<file path="src/rtl/coffee_vending_machine.sv">
// Single-product coffee vending controller.
// Counts one-unit coins into a saturating credit register (held as FSM states
// S0..S3), dispenses a coffee when buy is pressed with enough credit, and
// rejects coins that arrive while the machine is already full.
// Both actuator pulses are registered and last exactly one cycle per event.
module coffee_vending_machine #(
  parameter int PRICE      = 3,
  parameter int MAX_CREDIT = 3,
  parameter int CREDIT_W   = 2
) (
  input  logic clk,
  input  logic rst_n,        // synchronous, active-high: 1 = reset
  input  logic coin,
  input  logic buy,
  output logic coffee,
  output logic coin_return
);

  // One state per credit value; the encoding equals the credit count so the
  // next-state arithmetic can work directly on the state value.
  typedef enum logic [CREDIT_W-1:0] {
    S0 = CREDIT_W'(0),
    S1 = CREDIT_W'(1),
    S2 = CREDIT_W'(2),
    S3 = CREDIT_W'(3)
  } state_t;

  localparam logic [CREDIT_W-1:0] PRICE_C = CREDIT_W'(PRICE);
  localparam logic [CREDIT_W-1:0] MAX_C   = CREDIT_W'(MAX_CREDIT);

  state_t              state;
  state_t              state_next;
  logic                coffee_next;
  logic                return_next;
  logic [CREDIT_W-1:0] credit;
  logic [CREDIT_W-1:0] credit_after_buy;
  logic                purchase;

  assign credit = state;

  // State register and registered pulse outputs; reset overrides coin/buy.
  always_ff @(posedge clk) begin
    // NOTE: sequential state uses non-blocking (<=) so every register samples
    // the pre-edge values, regardless of statement order.
    if (rst_n) begin
      state       <= S0;
      coffee      <= 1'b0;
      coin_return <= 1'b0;
    end else begin
      state       <= state_next;
      coffee      <= coffee_next;
      coin_return <= return_next;
    end
  end

  // Next-state and next-output decode: purchase first, then coin handling.
  always_comb begin
    // NOTE: every output of this block gets a default first, so no path can
    // leave a signal unassigned and infer a latch.
    purchase         = 1'b0;
    credit_after_buy = credit;
    coffee_next      = 1'b0;
    return_next      = 1'b0;
    state_next       = state;

    // Purchase is judged on the credit held before the edge, so a coin in
    // the same cycle never helps pay for this coffee.
    if (buy && (credit >= PRICE_C)) begin
      purchase         = 1'b1;
      credit_after_buy = credit - PRICE_C;
    end
    coffee_next = purchase;

    // A purchase at full credit frees room, so the coin is checked against
    // the post-purchase credit; coffee and return therefore never coincide.
    if (coin) begin
      if (credit_after_buy < MAX_C) begin
        state_next = state_t'(credit_after_buy + CREDIT_W'(1));
      end else begin
        state_next  = state_t'(MAX_C);
        return_next = 1'b1;
      end
    end else begin
      state_next = state_t'(credit_after_buy);
    end
  end

endmodule

</file>
<file path="config.mk">
export PLATFORM = ihp-sg13g2
export DESIGN_NAME = coffee_vending_machine
export DESIGN_NICKNAME = d
export VERILOG_FILES = /design/src/rtl/coffee_vending_machine.sv
export SDC_FILE = /design/constraint.sdc
export NUM_CORES = 1
export LEC_CHECK = 0
export CORE_AREA = 18 18 81 84
export CTS_CLUSTER_SIZE = 7
export DETAILED_ROUTE_END_ITERATION = 10
export DIE_AREA = 0 0 99 102
export DONT_BUFFER_PORTS = 1
export PLACE_DENSITY = 0.3
export SLEW_MARGIN = 20
export SYNTH_ARGS = -nofsm -noshare
export SYNTH_HDL_FRONTEND = slang
export SYNTH_SLANG_ARGS = --single-unit
</file>
<file path="constraint.sdc">
create_clock -name clk -period 0.8 [get_ports clk]
set_input_delay 0.08 -clock clk [delete_from_list [all_inputs] [get_ports clk]]
set_output_delay 0.08 -clock clk [all_outputs]
set_load 0.01 [all_outputs]
</file>
; After elaboration in Yosys (flattened, before gate mapping)
; Index checks and enable logic that the tools add are counted.
[word_totals]
register_bits = 4
elab_cells = 15
output_inout_bits = 2
[op_classes]
bitwise_logic = 1
addsub = 2
reduce_logical = 2
mux = 5
order_cmp = 2
[ops]
columns = operator, n
row1 = $mux W2, 3
row2 = $add A2 B1 Y2 const B, 1
row3 = $ge A2 B2 Y1 const B, 1
row4 = $lt A2 B2 Y1 const B, 1
row5 = $mux W1, 2
row6 = $reduce_or A2 Y1, 1
row7 = $sub A2 B2 Y2 const B, 1
row8 = $logic_and A1 B1 Y1, 1
row9 = $not A1 Y1, 1

; Logic depth before layout (Yosys ltp)
; Gate-level depths: netlist (run 1).
[logic_depth]
depth_word = 6
mapped_depth = 3
ltp_nobuf = 3

; Worst setup path before layout (run 1)
; No wires, ideal clock.
[synth_timing]
path_kind = register to register
from = reg state[0] (netlist: credit[0])
to = reg state[0] (netlist: credit[0])
n_path_buf = 0
period_less_slack_ns = 0.539
t_arrival_ns = 0.421
stages_incl_launch_ff = 4
path_slack_ns = 0.261
cell_sequence = dfrbpq_1 > nor2b_2 > a21oi_1 > nor2b_1
[synth_via]
elab_chain_cells = 6
[synth_rtl]
columns = item, line_no
row1 = from (decl), 31  ; state_t state;
row2 = from (signal assigned), 50  ; state <= state_next;
row3 = $ge A2 B2 Y1, 68  ; if (buy && (credit >= PRICE_C)) begin
row4 = $logic_and A1 B1 Y1, 68
row5 = $mux W2 *, 68
row6 = $add A2 B1 Y2 or $lt A2 B2 Y1 (tied branches), "78, 77"
row7 = $mux W2, 77  ; if (credit_after_buy < MAX_C) begin
row8 = $mux W2 *, 76  ; if (coin) begin
; Mark *: on every way between the ends. The rest lies on a longest branch, timed or not.
; A chain may end at the register's enable or synchronous reset.

; Worst setup path in the final report (run 1)
[layout_timing]
from = in rst_n
to = reg coin_return
[layout_via]
elab_chain_cells = 1
[layout_rtl]
columns = item, line_no
row1 = from (decl), 12  ; input logic rst_n,
row2 = $reduce_or A2 Y1 (no source line), n/a
row3 = to (signal assigned), 52  ; coin_return <= return_next;
row4 = to (decl), 16  ; output logic coin_return
; No other way between the ends.

==> results.toml, run 1 <==
[floorplan]
pin_count = 6
rows = 17
dieArea_mm2 = 0.01010
core_area_mm2 = 0.004010
die_w_um = 99
tapCellCount = 0
fp.dieH_um = 102
initial_core_util = 0.07828

[logic_synthesis]
syn_area_per_cell_um2 = 17.44
synthCells = 18
synth-xor-area-share = 0
synth_comb_area_leader = "simple AND/OR/NAND/NOR gates"
synthMuxAreaShare = 0
synth_simple_gate_area_frac = 0.2255
synth_cell_type_count = 11
synth_area_um2 = 313.9
yosysWarnings = 1
synth_compound_area_frac = 0.09238
ys_ff_latch = 4
synth_seq_area_share = 0.6244

[routing]
wl_metal3_um = 392
wirelength_um = 599
via_per_inst = 4.815
wl_metal4_um = 0
ant_nets = 0
drc = 0
dr.pass1.iters = 2
wl_per_cell_um = 22.19
drt_iter0_markers = 8
wirelength_metal2_um = 207
routed-via-count = 130

[cts]
cts_sinks = 4
clock-root-buffer = "buf_2"
cts_buffers = 3
htreeDepth = 1
clk_latency_ns = 0.13
clockBufferDepth = 2
postCtsSetupBuffers = 0
clk_pin_slew_ns = 0.03
cts_tree = "built"

[critical_path]
crit_buf_inv = 1
arrival_ns = 0.60
cpPeakStageDelay_ns = 0.39
startpoint_type = "input port"
critPathMaxFanout = 3
crit_chain = "dlygate4sd3_1 -> nor4_1"
worst_path_dominant_cell_family = "buffers and inverters"
end_kind = "flop"
crit_slowest_cell = "dlygate4sd3_1"
crit_required_ns = 0.80
path_class = "in -> reg"

[placement]
place.gp.congestion = 0.4695
post-place-ws_ns = 0.2139
dp_hpwl_um = 452.4
io_buffers = 0

[timing]
final-setup-viol-count = 0
tightest_slew_ns = 0.1073
grt_setup_unrepaired = "false"
setup_tns_ns = 0
fin_crit_sh = 0.7510
setup_slack_ns = 0.1992
slew_viol_final = 0
period_minus_slack_ns = 0.6008
drv_fanout = 0
finalClockSkew_ns = 0.002610
fmax_ghz = 1.665
hold_viol_final = 0
fin_hold_ws_ns = 0.03582
max_slew_margin = 0.9572

[pwr]
p_seq_frac = 0.660
internal_power_mw = 0.3684
swShare = 0.1458
p_total_mw = 0.4315
pwr-share-comb = 0.058
leakage_nw = 225.1
vdd_ir_drop_max_v = 0.001735
p_sw_mw = 0.06290
clkPwrFrac = 0.283
power_per_cell_area_mw_per_mm2 = 1048

[final_layout]
drive_gt1_frac = 0.1481
final_util = 0.1027
nNetsFinal = 33
num_antenna_cells = 0
layout_common_cells = "dfrbpq_1, tiehi, nand2_1, buf_2, dlygate4sd3_1"
syn_to_final_growth_pct = 31.21

[global_routing]
antenna_found_initial = 0
overflow = 0
track_usage = 0.009908
grt_max_degree = 5
grt_pass1_vias = 134
grt_pass1_wl_um = 856

[worst_hold_path]
hold_path_class = "in -> reg"

[outcome]
status = "finished clean"

[job]
max-cap-violations = 0
## flip-flops by register name (all words and copies together), names as in the netlist
register	cells
coffee	1
credit	2
coin_return	1
## what timing repair did
action | CTS | global route
hold endpoints to repair | 1 | 2
gates resized for setup | 0 | 0
hold buffers | 1 | 2
## cells by family (layout without fill, tap and decap cells)
family,Yosys count,in the layout
AND/OR/NAND/NOR,8,8
other,1,4
buffers and inverters,2,8
AO/OA/AOI/OAI,3,3
flip-flops,4,4
## layer usage
| metal | vias up | share of wire | track usage |
|---|---|---|---|
| Metal1 | 76 | - | - |
| Metal2 | 54 | 0.35 | 0.01316 |
| Metal3 | 0 | 0.65 | 0.02490 |
| Metal4 | 0 | 0 | 0 |
| Metal5 | - | 0 | 0 |
## power by group through the flow
stage                     logic (mW)  registers (mW)  clock network [mW]
after global placement        0.0147           0.287                   0
after global routing          0.0283           0.286               0.138
after CTS                     0.0177           0.285               0.127
final                         0.0249           0.285               0.122
after detailed placement      0.0146           0.287                   0
after floorplan               0.0135           0.286                   0
## cell type report
cell class	instances	area, um2
Clock buffer	3	27.22
Fill cell	307	3598
Inverter	2	10.89
Multi-Input combinational cell	11	99.79
Sequential cell	4	196.0
Tie cell	4	29.03
Timing Repair Buffer	3	48.99
## final timing paths
kind                                           start                     end  slack (ns)  cells past startpoint
worst min register to register  credit[0]$_SDFF_PP0_  coin_return$_SDFF_PP0_        0.33                      2
worst min-delay path                             buy       coffee$_SDFF_PP0_        0.04                      2
worst max register to register  credit[0]$_SDFF_PP0_    credit[0]$_SDFF_PP0_        0.21                      3
worst max-delay path                           rst_n  coin_return$_SDFF_PP0_        0.20                      2
## cells in the mapped netlist, drive strengths merged
cell type  count  area share
a22oi          1       0.035
a21oi          2       0.058
nor3           1       0.029
nor2b          2       0.069
nor2           1       0.023
tiehi          1       0.023
dfrbpq         4        0.62
nand2          3       0.069
nor4           1       0.035
inv            2       0.035
## stage by stage
stage	instance area [um2]	std cells
after CTS	379.2	25
after global routing	411.9	27
after global placement	335.7	21
after floorplan	335.7	21
final	411.9	27
after detailed placement	335.7	21
(Power assumes the default switching activity.)
==> inputs of run 2 (changes only) <==
--- a/config.mk
+++ b/config.mk
@@ -5,6 +5,7 @@
 export SDC_FILE = /design/constraint.sdc
 export NUM_CORES = 1
 export LEC_CHECK = 0
+export ABC_AREA = 1
 export CORE_AREA = 18 18 81 84
 export CTS_CLUSTER_SIZE = 7
 export DETAILED_ROUTE_END_ITERATION = 10
==> results.toml, run 2 <==
[cts]
cts_tree = "built"
clockBufferDepth = 2
clk_pin_slew_ns = 0.03
cts_sinks = 4
htreeDepth = 1
ctsResizeCount = 0
clock-root-buffer = "buf_2"
clk_latency_ns = 0.14
cts_buffers = 3

[logic_synthesis]
synthCells = 19
syn_area_per_cell_um2 = 16.81
synth_cell_type_count = 10
yosysWarnings = 1
synth.top_cell.area_share = 0.6136
yosys_most_used_dff = "dfrbpq_1"
synthTopCellsByArea = "dfrbpq_1, nand2_1, nor2_1"
yosys-top-cells-count = "dfrbpq_1, nand2_1, nor2_1"
ys_ff_latch = 4
synth_seq_area_share = 0.6136
synth_top_cell_by_area = "dfrbpq_1"
synth_area_um2 = 319.3

[routing]
routed-via-count = 126
drc = 0
wirelength_metal2_um = 314
drt_iter0_markers = 7
via_per_inst = 4.500
wl_per_cell_um = 21.54
wl_metal3_um = 289
ant_nets = 0
dr.pass1.iters = 2
wirelength_um = 603
wl_metal4_um = 0

[critical_path]
worst_path_dominant_cell_family = "buffers and inverters"
rr_worst_depth = 3
crit_buf_inv = 1
r2r_setup_slack_ns = 0.25
critPathMaxFanout = 3
arrival_ns = 0.61
crit_path_start = "rst_n"
crit_chain = "dlygate4sd3_1 -> nor4_1"
crit_required_ns = 0.79
cpPeakStageDelay_ns = 0.38
end_kind = "flop"
reg2reg_from = "credit[0]$_SDFF_PP0_"
r2r-end = "credit[1]$_SDFF_PP0_"
path_class = "in -> reg"
startpoint_type = "input port"
critPathCapture = "coin_return$_SDFF_PP0_"
crit_slowest_cell = "dlygate4sd3_1"
path_depth = 2

[pwr]
vdd_ir_drop_max_v = 0.001247
power_per_cell_area_mw_per_mm2 = 1038
internal_power_mw = 0.3667
pwr-share-comb = 0.055
leakage_nw = 224.0
swShare = 0.1525
clkPwrFrac = 0.286
p_seq_frac = 0.659
p_sw_mw = 0.06604

[final_layout]
multi_input_area_um2 = 99.79
syn_to_final_growth_pct = 30.68
layout_common_cells = "nand2_1, dfrbpq_1, tiehi"
seq_area_um2 = 196.0
nFillCells = 308
num_antenna_cells = 0
largest_register_ffs = 2
nNetsFinal = 34
drive_gt1_frac = 0.1786

[global_routing]
antenna_found_initial = 0
grt_pass1_vias = 124
overflow = 0
grt_max_degree = 5
grt_pass1_wl_um = 828
track_usage = 0.01012

[timing]
drv_fanout = 0
setup_tns_ns = 0
finalClockSkew_ns = 0.005587
tightest_slew_ns = 0.1125
grt_setup_unrepaired = "false"
slew_viol_final = 0
setup_slack_ns = 0.1807
final-setup-viol-count = 0
period_minus_slack_ns = 0.6193
max_slew_margin = 0.9551
fmax_ghz = 1.615
hold_viol_final = 0
fin_crit_sh = 0.7742

[floorplan]
fp.dieH_um = 102
dieArea_mm2 = 0.01010
initial_core_util = 0.07964
tapCellCount = 0
die_w_um = 99
pin_count = 6
core_area_mm2 = 0.004010
rows = 17

[placement]
io_buffers = 0
place.gp.congestion = 0.4451
post-place-ws_ns = 0.2583

[worst_hold_path]
hold_path_class = "in -> reg"

[outcome]
status = "finished clean"

[job]
max-cap-violations = 0
-- run 2: changes by cell type after synthesis, sizes merged --
cell,before,now
nand2,3,5
nand3,0,2
nor2,1,3
nor2b,2,0
a21oi,2,1
a22oi,1,0
nor3,1,0
-- run 2: power by group through the flow --
stage                     registers, mW  clock network, mW  logic, mW
final                             0.285              0.124     0.0238
after floorplan                   0.287                  0     0.0123
after detailed placement          0.288                  0     0.0140
after global routing              0.285              0.143     0.0270
after global placement            0.288                  0     0.0144
after CTS                         0.285              0.130     0.0173
-- run 2: per-layer routing --
metal | part of all wire | vias up | global-route usage
Metal5 | 0 | - | 0
Metal2 | 0.52 | 49 | 0.02210
Metal1 | - | 77 | -
Metal3 | 0.48 | 0 | 0.01858
Metal4 | 0 | 0 | 0
-- run 2: per-stage QoR --
step	power, mW	cell area [um2]	instances	hold slack [ns]	util
5_1_grt	0.4551	417.3	28	0.03118	0.1041
3_3_place_gp	0.3025	341.1	22	0.1401	0.08507
3_5_place_dp	0.3020	341.1	22	0.1432	0.08507
6_report	0.4330	417.3	28	0.03515	0.1041
2_1_floorplan	0.2993	341.1	22	0.1359	-
4_1_cts	0.4331	384.7	26	0.003983	0.09593
-- run 2: layout make-up --
type	count	share of cell area
repair buffers	3	0.1174
tie cells	4	0.06957
inverters	2	0.03913
clock buffers	3	0.06522
flip-flops and latches	4	0.4696
multi-input cells	12	0.2391
-- run 2: worst min-delay path by stage --
stage / from / endpoint / slack [ns] / cells after the start
after global placement: rst_n / credit[1]$_SDFF_PP0_ / 0.14 / 1
after floorplan: rst_n / coffee$_SDFF_PP0_ / 0.14 / 1
after CTS: buy / coin_return$_SDFF_PP0_ / 0.004 / 1
after detailed placement: rst_n / credit[1]$_SDFF_PP0_ / 0.14 / 1
final: coin / credit[0]$_SDFF_PP0_ / 0.04 / 2
after global routing: coin / coin_return$_SDFF_PP0_ / 0.03 / 2
-- run 2: repair_timing --
item,in CTS,in global routing
setup buffers,0,0
hold buffers,1,2
endpoints found under the hold margin,1,2
-- run 2: cell families after synthesis --
logic type      share of synthesized area
other cells                       0.02273
buf+inv                           0.05114
simple gates                       0.2841
compound gates                    0.02841
flops                              0.6136
